===== src/rtl/kpd_scan.sv =====
// Keypad column scanner with frame-based debounce; key_state + key_any form a 13-bit pin bus at defaults.
// Optional KPD_GHOST_REJECT_EN: frames with more than two keys down never count as stable.
module kpd_scan #(
  parameter int ROWS     = 4,
  parameter int COLS     = 3,
  parameter int SCAN_DIV = 4,
  parameter int DB_CNT   = 3
) (
  input  logic                 clk,
  input  logic                 rst,
  input  logic                 scan_en,
  input  logic [ROWS-1:0]      kpd_row_n,
  output logic [COLS-1:0]      kpd_col_n,
  output logic [ROWS*COLS-1:0] key_state,
  output logic                 key_any,
  output logic                 key_evt
);
  localparam int NK = ROWS * COLS;
  localparam int IW = (NK > 1) ? $clog2(NK) : 1;
  localparam int CW = (COLS > 1) ? $clog2(COLS) : 1;
  localparam int DW = $clog2(SCAN_DIV);
  localparam int BW = $clog2(DB_CNT + 1);

  typedef enum logic [1:0] {DRIVE, SAMPLE, EVAL} state_t;

  state_t          state_q, state_d;
  logic [CW-1:0]   col_q, col_d;
  logic [DW-1:0]   div_q, div_d;
  logic            active_q;
  logic [ROWS-1:0] sync1_q, sync2_q;
  logic [NK-1:0]   raw_q, raw_d, prev_q;
  logic [BW-1:0]   cnt_q, cnt_d;
  logic            step, do_sample, do_eval, ghost, accept;

  // active_q delays the first frame by one cycle after enable so it starts clean
  assign step      = active_q && scan_en;
  assign do_sample = step && (state_q == SAMPLE);
  assign do_eval   = step && (state_q == EVAL);
  assign key_any   = |key_state;

  always_comb begin
    state_d = state_q;
    col_d   = col_q;
    div_d   = div_q;
    if (!step) begin
      state_d = DRIVE;
      col_d   = '0;
      div_d   = '0;
    end else begin
      case (state_q)
        DRIVE: begin
          if (div_q == DW'(SCAN_DIV - 1)) begin
            div_d   = '0;
            state_d = SAMPLE;
          end else begin
            div_d = div_q + 1'b1;
          end
        end
        SAMPLE: begin
          if (col_q == CW'(COLS - 1)) begin
            state_d = EVAL;
          end else begin
            col_d   = col_q + 1'b1;
            state_d = DRIVE;
          end
        end
        EVAL: begin
          col_d   = '0;
          state_d = DRIVE;
        end
        default: state_d = DRIVE;
      endcase
    end
  end

  always_comb begin
    kpd_col_n = '1;
    if (step && state_q == DRIVE) kpd_col_n[col_q] = 1'b0;
  end

  always_comb begin
    raw_d = raw_q;
    if (do_sample) begin
      for (int r = 0; r < ROWS; r++)
        raw_d[IW'(r * COLS) + IW'(col_q)] = ~sync2_q[r];
    end
  end

`ifdef KPD_GHOST_REJECT_EN
  logic [IW:0] ones;
  always_comb begin
    ones = '0;
    for (int i = 0; i < NK; i++) ones = ones + (IW + 1)'(raw_q[i]);
    ghost = (ones > (IW + 1)'(2));
  end
`else
  assign ghost = 1'b0;
`endif

  always_comb begin
    cnt_d = '0;
    if (!ghost && raw_q == prev_q)
      cnt_d = (cnt_q == BW'(DB_CNT)) ? cnt_q : cnt_q + 1'b1;
  end

  assign accept = do_eval && !ghost && (cnt_d == BW'(DB_CNT)) && (raw_q != key_state);

  always_ff @(posedge clk) begin
    if (rst) begin
      sync1_q   <= '1;
      sync2_q   <= '1;
      state_q   <= DRIVE;
      col_q     <= '0;
      div_q     <= '0;
      active_q  <= 1'b0;
      raw_q     <= '0;
      prev_q    <= '0;
      cnt_q     <= '0;
      key_state <= '0;
      key_evt   <= 1'b0;
    end else begin
      sync1_q  <= kpd_row_n;
      sync2_q  <= sync1_q;
      state_q  <= state_d;
      col_q    <= col_d;
      div_q    <= div_d;
      active_q <= scan_en;
      key_evt  <= accept;
      if (!scan_en) begin
        raw_q <= '0;
        cnt_q <= '0;
      end else begin
        raw_q <= raw_d;
        if (do_eval) begin
          cnt_q <= cnt_d;
          if (!ghost) prev_q <= raw_q;
          if (accept) key_state <= raw_q;
        end
      end
    end
  end
endmodule


===== config.mk =====
export PLATFORM = ihp-sg13g2
export DESIGN_NAME = kpd_scan
export DESIGN_NICKNAME = d
export VERILOG_FILES = /design/src/rtl/kpd_scan.sv
export SDC_FILE = /design/constraint.sdc
export NUM_CORES = 1
export LEC_CHECK = 0
export CAP_MARGIN = 20
export CORE_MARGIN = 20
export CORE_UTILIZATION = 50
export DETAILED_ROUTE_END_ITERATION = 7
export DONT_BUFFER_PORTS = 1
export PLACE_DENSITY = 0.78
export SLEW_MARGIN = 20
export SYNTH_ARGS = -nofsm -noshare
export SYNTH_HDL_FRONTEND = slang
export SYNTH_SLANG_ARGS = --single-unit

===== constraint.sdc =====
create_clock -name clk -period 1.85 [get_ports clk]
set_input_delay 0.37 -clock clk [delete_from_list [all_inputs] [get_ports clk]]
set_output_delay 0.37 -clock clk [all_outputs]
set_load 0.03 [all_outputs]

==> results by group, run 1 <==
Status
  • Outcome: complete, no violations

Global route
  • First-pass GRT wire length: 12.00 mm
  • Vias in the first global route: 1,957
  • Pin count of the biggest net entering global routing: 48
  • Antenna violations before repair: 0
  • GRT Resource Usage Total: 5.461%
  • Global route overflow: 0

Synthesis
  • Seq/Total Area, Yosys: 53.56%
  • Largest cells by area after synthesis: dfrbpq_1 54%, nand2_1 6.2%, nor2b_1 5.0%
  • Synth Register Bits: 54
  • Yosys top cell area share: 53.56%
  • Syn Area/Cell: 17.77 µm²
  • Synth unique cells: 29
  • Post-synth top area cell: dfrbpq_1
  • Synth Warn #: 1
  • Post-Syn Instances: 278
  • Dominant synthesized flop cell: dfrbpq_1
  • Post-Syn Area: 4939 µm²

Layout
  • Area delta synth->final: 9.699%
  • Fill cells: 516
  • Register area: 2645 µm²
  • ANT cells: 0
  • Area of the multi-input gates: 2154 µm²
  • Proportion of layout cells with a drive suffix above 1: 5.621%
  • Most frequent cells in the layout: 54 x dfrbpq_1, 54 x tiehi, 42 x nand2_1, 27 x nor2b_1, 22 x a21oi_1
  • Nets: 345

STA
  • Total negative slack: 0 ns
  • Clock skew: 0.005839 ns
  • Final Hold Fails: 0
  • Max Slew Vio Count: 0
  • Setup Viol. Count Final: 0
  • RSZ-0062 raised after global routing: no
  • Period minus WS final: 1.428 ns
  • Slew headroom: 83.35%
  • Final period util: 77.21%
  • Worst setup margin: 0.4216 ns
  • Worst-Margin Slew: 0.4174 ns
  • FMAX: 700.1 MHz
  • Max-fanout violation count: 0

Setup path
  • CP required: 1.48 ns
  • Crit Path Max Fanout: 4
  • CP Data Arrival Time: 1.06 ns
  • Critical Path End Type: output pin
  • Critical path type: register to output pin
  • Startpoint Class: register

Detailed routing
  • Metal3 WL post-DR: 3.139 mm
  • Via/cell ratio: 5.719
  • Residual DRC: 0
  • DR pass1 iterations: 4
  • Drt first-iter violations: 147
  • WL Metal4: 197 µm
  • Antenna violation net count after detailed routing: 0
  • Vias: 1,933
  • Drt wl/cell: 22.03 µm
  • Metal2 wire length: 4.109 mm
  • Drt total wl: 7.445 mm

Die
  • Tap cells: 0
  • Initial Utilization: 52.85%
  • Placeable Area: 9344 µm²
  • DIE HEIGHT: 139.4 µm
  • Die W: 139.4 µm
  • FP Rows: 25
  • Die area: 19,430 µm²
  • I/O pins: 24

Power and ir drop
  • PwrDens: 371.4 nW/µm²
  • Leakage power: 261.8 nW
  • Maximum VDD drop: 4.646 mV

Clocking
  • Num CTS Buffers: 9
  • CTS root buffer: buf_4
  • CTS tree: done
  • # H-tree levels: 3
  • Postcts setup bufs: 0
  • Clock-pin slew on the worst setup and hold paths: 0.05 ns
  • Skew-Pair Late Insertion Delay: 0.23 ns
  • Cts repair resizes: 0
  • CTS Hold Bufs: 0
  • Max Root-Sink Buffers: 2
  • Clock Sinks: 54

Placement
  • Hpwl dp: 5.758 mm
  • Worst slack, placed: 0.4331 ns
  • Global placement routability congestion: 0.4836
  • I/O Buffers: 0

Worst hold path
  • Hold Crit Class: primary input to register

Run
  • Max Cap Viol: 0
-- through the flow --
stage	hold WS (ns)	instances	utilization (%)	total power, mW	area [µm²]
global route	0.1793	338	57.98	2.064	5418
global placement	0.2708	327	56.47	1.614	5276
detailed placement	0.2702	327	56.47	1.614	5276
CTS	0.1983	338	57.98	2.023	5418
finish	0.1936	338	57.98	2.012	5418
floorplan	0.2665	331	-	1.618	5323
-- flip-flops by register name (all words and copies together) (netlist names) --
register	count
div_q	2
prev_q	12
col_q	2
sync2_q	4
active_q	1
cnt_q	2
sync1_q	4
raw_q	12
key_state	12
key_evt	1
state_q	2
-- layout make-up --
class	instances	share of cell area, %
Clock buffer	9	2.411
Clock inverter	2	0.2009
Inverter	5	0.5023
Multi-Input combinational cell	206	39.75
Sequential cell	54	48.83
Tie cell	54	7.234
Timing Repair Buffer	8	1.072
-- cell families (layout without fill, tap and decap cells) --
logic type             after synthesis  in the layout  share of synthesized area, %
AO/OA/AOI/OAI                       34             34                         6.502
XOR/XNOR                            27             27                         7.935
buffers and inverters               17             24                         2.682
flip-flops                          54             54                         53.56
multiplexers                        15             15                         5.584
other                                1             54                        0.1470
AND/OR/NAND/NOR                    130            130                         23.59
-- where the power goes --
part	internal (mW)	switching [mW]
Combinational	0.00459	0.0199
Sequential	1.57	0.00330
Clock	0.183	0.235
Total	1.75	0.258
-- worst max-delay path: stages, from the launching register on --
cell and delay (ns):
dfrbpq_1 0.29, nor4_1 0.23, nand3_1 0.32
-- cell usage after synthesis, types with 2 or more instances --
library cell	instances
a21oi_1	22
a221oi_1	2
and2_1	4
buf_1	10
dfrbpq_1	54
inv_1	5
mux2_1	13
mux2_2	2
nand2_1	42
nand2b_1	3
nand3_1	6
nand4_1	3
nor2_1	15
nor2b_1	27
nor3_1	4
nor3_2	2
nor4_1	4
nor4_2	4
o21ai_1	9
or2_1	13
xnor2_1	15
xor2_1	12
-- path summary, 6_finish.rpt --
kind                      from             to  slack, ns  cells past startpoint
setup / recovery  key_state[9]        key_any       0.42                      2
hold / removal             rst      prev_q[3]       0.19                      1
setup reg to reg      raw_q[3]  key_state[10]       0.44                      6
hold reg to reg     sync1_q[2]     sync2_q[2]       0.29                      1
-- metal layers --
metal / GRT usage (%) / part of all wire, % / vias to the layer above
Metal2: 14.41 / 55 / 869
Metal5: 0 / 0 / -
Metal1: - / - / 1032
Metal3: 8.207 / 42 / 32
Metal4: 0 / 2.6 / 0
No activity file was read; power rests on OpenSTA's default activity.
==> run 2, diff against run 1 <==
Settings changed: ABC_AREA set to 1, PLACE_DENSITY 0.78 to 0.81.
Clock period 1.85 ns to 1.15 ns, I/O delays scaled along.
==> results by group, run 2 <==
Setup path
  • Critical Path End Type: register
  • Worst reg2reg startpoint: raw_q[0]
  • RR Endpoint: key_state[2]
  • Startpoint Class: register
  • Crit Path Max Fanout: 7 (+3)
  • CP delay by family, top: simple AND/OR/NAND/NOR gates
  • Worst path max stage delay: 0.21 ns (-0.11 ns)
  • Critical path type: register to register
  • CP Data Arrival Time: 1.35 ns (+0.29 ns)
  • WP buf/inv: 1 (+1)
  • CP max-delay cell: dfrbpq_2
  • Flop2flop setup slack: -0.09 ns (-0.53 ns)
  • R2R depth: 9 (+3)
  • Worst-path cell chain: xnor2_1, nand2_1, nor2_1, nand3_1, nor3_2, nand2_2, buf_8, nand2b_1, nor2b_1
  • CP required: 1.26 ns (-0.22 ns)

Synthesis
  • Post-Syn Instances: 296 (+6.5%)
  • Yosys top cell area share: 55.42% (+1.9 points)
  • Dominant synthesized flop cell: dfrbpq_1
  • Seq/Total Area, Yosys: 55.42% (+1.9 points)
  • Syn Area/Cell: 16.13 µm² (-9.2%)
  • Synth top cells by count: 54 x dfrbpq_1, 36 x nand2_1, 31 x inv_1
  • Post-Syn Area: 4774 µm² (-3.3%)
  • Synth unique cells: 24 (-17%)
  • Largest cells by area after synthesis: dfrbpq_1 55%, a21oi_1 5.7%, nand2_1 5.5%
  • Post-synth top area cell: dfrbpq_1
  • Synth Register Bits: 54 (unchanged)
  • Top-count cell post-synth: dfrbpq_1
  • Synth Warn #: 1 (unchanged)

STA
  • Worst setup margin: -0.09085 ns (-0.5124 ns)
  • Setup Viol. Count Final: 14 (+14)
  • Final period util: 107.9%
  • Max-fanout violation count: 0 (unchanged)
  • Total negative slack: -0.8751 ns (-0.8751 ns)
  • FMAX: 805.9 MHz
  • Final Hold Fails: 0 (unchanged)
  • Min Hold Slack: 0.04965 ns (-0.1440 ns)
  • Period minus WS final: 1.241 ns
  • Worst-Margin Slew: 0.2514 ns (-0.1660 ns)
  • Slew headroom: 89.97% (+6.6 points)
  • Max Slew Vio Count: 0 (unchanged)
  • Clock skew: 0.004585 ns (-0.001254 ns)
  • RSZ-0062 raised after global routing: yes

Power and ir drop
  • Switching pwr: 442.9 µW (+71%)
  • Comb pwr share: 2.1% (+0.9 points)
  • Clock power frac: 20.8% (about the same)
  • Internal Power: 2.833 mW (+62%)
  • Maximum VDD drop: 5.740 mV (+24%)
  • Leakage power: 236.3 nW (-9.7%)
  • Sw Ratio: 13.52% (+0.68 points)
  • PwrDens: 556.2 nW/µm² (+50%)
  • Reg power frac: 77.1% (-0.9 points)

Detailed routing
  • Drt wl/cell: 20.70 µm (-6.0%)
  • Metal2 wire length: 4.640 mm (+13%)
  • Via/cell ratio: 5.364 (-6.2%)
  • Drt first-iter violations: 118 (-20%)
  • Max Used Layer: Metal4
  • WL Metal4: 552 µm (+180%)
  • Drt total wl: 8.423 mm (+13%)
  • DR pass1 iterations: 4 (unchanged)
  • Vias: 2,183 (+13%)
  • Residual DRC: 0 (unchanged)
  • Antenna violation net count after detailed routing: 0 (unchanged)
  • Metal3 WL post-DR: 3.230 mm (+2.9%)

Die
  • FP Rows: 25 (unchanged)
  • Die area: 18,960 µm² (-2.4%)
  • Tap cells: 0 (unchanged)
  • Initial Utilization: 51.84% (-1.0 points)
  • Placeable Area: 9208 µm² (-1.5%)
  • I/O pins: 24 (unchanged)
  • Die W: 137.7 µm (-1.2%)
  • DIE HEIGHT: 137.7 µm (-1.2%)

Layout
  • Most frequent cells in the layout: 54 x tiehi, 37 x dfrbpq_1, 33 x inv_1, 32 x nand2_1
  • Most common cell after layout, fill and taps aside: tiehi
  • Proportion of layout cells with a drive suffix above 1: 19.41% (+14 points)
  • Register area: 2676 µm² (+1.2%)
  • Regs by FF count: key_state (12), prev_q (12), raw_q (12)
  • Area of the multi-input gates: 1956 µm² (-9.2%)
  • Area delta synth->final: 23.41%
  • Final std cells w/o fill: 407 (+20%)
  • Fill cells: 465 (-9.9%)
  • Nets: 414 (+20%)
  • ANT cells: 0 (unchanged)

Global route
  • Antenna violations before repair: 0 (unchanged)
  • Vias in the first global route: 2,146 (+9.7%)
  • Global route overflow: 0 (unchanged)
  • First-pass GRT wire length: 13.20 mm (+10%)
  • Pin count of the biggest net entering global routing: 9 (-81%)
  • GRT Resource Usage Total: 6.088% (+0.63 points)

Placement
  • Dpl cells: 390 (+19%)
  • I/O Buffers: 0 (unchanged)
  • Hpwl dp: 6.373 mm (+11%)
  • Global placement routability congestion: 0.4915 (+1.6%)
  • Worst slack, placed: -0.08513 ns (-0.5182 ns)

Clocking
  • Num CTS Buffers: 9 (unchanged)
  • CTS tree: done
  • Max Root-Sink Buffers: 2 (unchanged)
  • Skew-Pair Late Insertion Delay: 0.23 ns (about the same)
  • CTS root buffer: buf_4
  • Clock Sinks: 54 (unchanged)
  • Clock-pin slew on the worst setup and hold paths: 0.05 ns (about the same)
  • # H-tree levels: 3 (unchanged)

Run
  • Max Cap Viol: 0 (unchanged)

Worst hold path
  • Hold endpoint: key_evt
  • Hold Crit Depth: 1 (unchanged)
  • Hold Crit Class: primary input to register
  • Worst Min Path Start: rst

Status
  • Outcome: finished, violations left
  • Failing checks: setup timing
==> run 2: changes by cell type after synthesis, sizes merged, moves of 8 or more <==
cell	delta
or2	-13
mux2	-15
nor2b	-13
o21ai	+16
nand3	+13
a21oi	+8
inv	+28
nand2b	+14
==> run 2: kinds of logic after synthesis <==
| group | after synthesis | synth area share [%] |
|---|---|---|
| AOI/OAI and AO/OA | 62 | 12.08 |
| other | 1 | 0.1520 |
| and+or+nand+nor | 115 | 20.37 |
| buffers and inverters | 43 | 5.587 |
| DFF | 54 | 55.42 |
| xor gates and xnor gates | 21 | 6.386 |
==> run 2: how the worst max path moves through the flow <==
stage	slack [ns]	startpoint	end	cells after the start
finish	-0.09	raw_q[0]	key_state[2]	9
global route	-0.18	raw_q[3]	key_state[2]	9
CTS	-0.05	raw_q[2]	key_state[2]	9
detailed placement	-0.09	raw_q[8]	key_state[2]	9
global placement	-0.02	raw_q[5]	key_state[10]	9
floorplan	0.01	key_state[5]	key_state[2]	7
==> run 2: power by group through the flow <==
| stage | Sequential (mW) | Clock (mW) | Combinational, mW |
|---|---|---|---|
| floorplan | 2.56 | 0 | 0.0527 |
| global placement | 2.56 | 0 | 0.0645 |
| detailed placement | 2.56 | 0 | 0.0657 |
| CTS | 2.52 | 0.705 | 0.0659 |
| global route | 2.52 | 0.760 | 0.0809 |
| finish | 2.53 | 0.682 | 0.0695 |
==> run 2: cell type report <==
class	instances	share of cell area, %
timing repair buffer	57	9.209
sequential	54	45.43
clock inverter	2	0.1848
multi-input combinational	198	33.20
tie	54	6.652
clock buffer	9	2.217
inverter	33	3.111
==> run 2: what timing repair did <==
item / in CTS / in global routing
resized for setup: 39 / 29
hold buffers: 0 / 0
setup endpoints to repair: 15 / 30
pin swaps: 7 / 10
setup buffers: 5 / 3
==> run 2: metrics by stage <==
stage / area [µm²] / power (mW) / utilization [%]
4_1_cts: 5770 / 3.294 / 62.66
5_1_grt: 5891 / 3.363 / 63.98
6_report: 5891 / 3.277 / 63.98
2_1_floorplan: 5158 / 2.610 / -
3_3_place_gp: 5454 / 2.622 / 59.23
3_5_place_dp: 5454 / 2.624 / 59.23
==> run 2: per-layer routing <==
layer / GRT usage, % / up-vias
Metal1: - / 1181
Metal2: 16.60 / 924
Metal3: 8.747 / 78
Metal4: 0 / 0
Metal5: 0 / -
==> run 3, diff against run 2 <==
Settings changed: MAX_ROUTING_LAYER set to Metal4, RECOVER_POWER set to 25.
==> results by group, run 3 (same netlist as run 2, synthesis figures left out) <==
Setup path
  • CP Data Arrival Time: 1.38 ns (+0.03 ns)
  • Worst path max stage delay: 0.21 ns (about the same)
  • Crit Path Max Fanout: 7 (unchanged)
  • CP required: 1.26 ns (about the same)
  • R2R depth: 9 (unchanged)
  • CP max-delay cell: dfrbpq_2
  • Critical path type: register to register
  • Worst-path cell chain: xnor2_1, nand2_1, nor2_1, nand3_1, nor3_2, nand2_2, buf_8, nand2b_1, nor2b_1
  • Startpoint Class: register
  • Critical Path End Type: register

Global route
  • Global route overflow: 0 (unchanged)
  • First-pass GRT wire length: 13.23 mm (+0.22%)
  • Pin count of the biggest net entering global routing: 9 (unchanged)
  • Vias in the first global route: 2,159 (+0.61%)
  • Antenna violations before repair: 0 (unchanged)
  • GRT Resource Usage Total: 8.465% (+2.4 points)

Detailed routing
  • Drt first-iter violations: 140 (+19%)
  • Residual DRC: 0 (unchanged)
  • Antenna violation net count after detailed routing: 0 (unchanged)
  • DR pass1 iterations: 4 (unchanged)
  • Vias: 2,164 (-0.87%)
  • Metal3 WL post-DR: 3.204 mm (-0.80%)
  • Drt total wl: 8.387 mm (-0.43%)
  • WL Metal4: 257 µm (-53%)
  • Drt wl/cell: 20.66 µm (-0.18%)
  • Metal2 wire length: 4.925 mm (+6.1%)
  • Via/cell ratio: 5.330 (-0.63%)

Placement
  • Global placement routability congestion: 0.5896 (+20%)
  • I/O Buffers: 0 (unchanged)
  • Hpwl dp: 6.373 mm (unchanged)
  • Worst slack, placed: -0.08513 ns (unchanged)

Die
  • FP Rows: 25 (unchanged)
  • I/O pins: 24 (unchanged)
  • Tap cells: 0 (unchanged)
  • Die W: 137.7 µm (unchanged)
  • Initial Utilization: 51.84% (unchanged)
  • Placeable Area: 9208 µm² (unchanged)
  • Die area: 18,960 µm² (unchanged)
  • DIE HEIGHT: 137.7 µm (unchanged)

Clocking
  • Max Root-Sink Buffers: 2 (unchanged)
  • # H-tree levels: 3 (unchanged)
  • CTS Hold Bufs: 0 (unchanged)
  • Clock-pin slew on the worst setup and hold paths: 0.05 ns (about the same)
  • Clock Sinks: 54 (unchanged)
  • Skew-Pair Late Insertion Delay: 0.23 ns (about the same)
  • CTS tree: done
  • Num CTS Buffers: 9 (unchanged)
  • CTS root buffer: buf_4

Layout
  • ANT cells: 0 (unchanged)
  • Proportion of layout cells with a drive suffix above 1: 18.72% (-0.69 points)
  • Fill cells: 469 (+0.86%)
  • Most common cell after layout, fill and taps aside: tiehi
  • Nets: 413 (-0.24%)
  • Regs by FF count: key_state (12), prev_q (12), raw_q (12)
  • Area delta synth->final: 23.15%
  • Most frequent cells in the layout: 54 x tiehi, 37 x dfrbpq_1, 33 x inv_1, 32 x nand2_1, 32 x buf_1

STA
  • FMAX: 787.9 MHz (-2.2%)
  • Worst setup margin: -0.1191 ns (-0.02828 ns)
  • Final Hold Fails: 0 (unchanged)
  • Max-fanout violation count: 0 (unchanged)
  • Min Hold Slack: 0.04789 ns (-0.001765 ns)
  • RSZ-0062 raised after global routing: yes
  • Max Slew Vio Count: 0 (unchanged)
  • Clock skew: 0.005288 ns (+0.0007027 ns)
  • Worst-Margin Slew: 0.2480 ns (-0.003440 ns)
  • Setup Viol. Count Final: 13 (-1)
  • Total negative slack: -1.218 ns (-0.3427 ns)
  • Period minus WS final: 1.269 ns (+0.02828 ns)
  • Final period util: 110.4% (+2.5 points)
  • Slew headroom: 90.11% (+0.14 points)

Power and ir drop
  • Leakage power: 235.5 nW (-0.33%)
  • PwrDens: 557.0 nW/µm² (+0.14%)
  • Maximum VDD drop: 5.854 mV (+2.0%)

Run
  • Max Cap Viol: 0 (unchanged)

Worst hold path
  • Hold Crit Depth: 1 (unchanged)
  • Hold Crit Class: primary input to register

Status
  • Failing checks: setup timing
  • Outcome: finished, violations left
run 3: path summary, 6_finish.rpt:
| path | end | slack, ns | start |
|---|---|---|---|
| max | key_state[2] | -0.12 | raw_q[0] |
| min | key_evt | 0.05 | rst |
| max reg2reg | key_state[2] | -0.12 | raw_q[0] |
| min reg2reg | sync2_q[0] | 0.27 | sync1_q[0] |
run 3: layout make-up:
cell class	instances	area (µm²)	area share, %
Inverter	33	183.3	3.117
Clock buffer	9	130.6	2.222
Timing Repair Buffer	56	529.8	9.012
Multi-Input combinational cell	198	1956	33.27
Sequential cell	54	2676	45.52
Clock inverter	2	10.89	0.1852
Tie cell	54	391.9	6.667
run 3: timing repair:
action / 4_1_cts / 5_1_grt
setup endpoints to repair: 15 / 29
pin swaps: 7 / 8
gates resized for setup: 39 / 28
setup buffers: 5 / 2
run 3: per-stage QoR:
step	util, %	area (µm²)	std cells	total power [mW]
after floorplan	-	5158	349	2.610
after global placement	59.23	5454	390	2.622
after global routing	63.84	5879	406	3.361
final	63.84	5879	406	3.274
after detailed placement	59.23	5454	390	2.624
after CTS	62.66	5770	406	3.294
run 3: routing by layer:
layer / part of all wire, % / up-vias / track usage [%]
Metal1: - / 1178 / -
Metal2: 59 / 936 / 16.77
Metal3: 38 / 50 / 8.582
Metal4: 3.1 / 0 / 0
Metal5: 0 / - / -
run 3: worst max-delay path, delay by kind of cell (launching register included):
family                 cells  cell delay [ns]
AND/OR/NAND/NOR            7             0.74
flip-flops                 1             0.21
XOR/XNOR                   1             0.10
buffers and inverters      1             0.10
run 3: power by group:
part / switching (mW) / internal (mW) / total, mW
combinational: 0.0520 / 0.0172 / 0.0693
sequential: 0.00349 / 2.52 / 2.53
clock: 0.385 / 0.294 / 0.679
total: 0.441 / 2.83 / 3.27
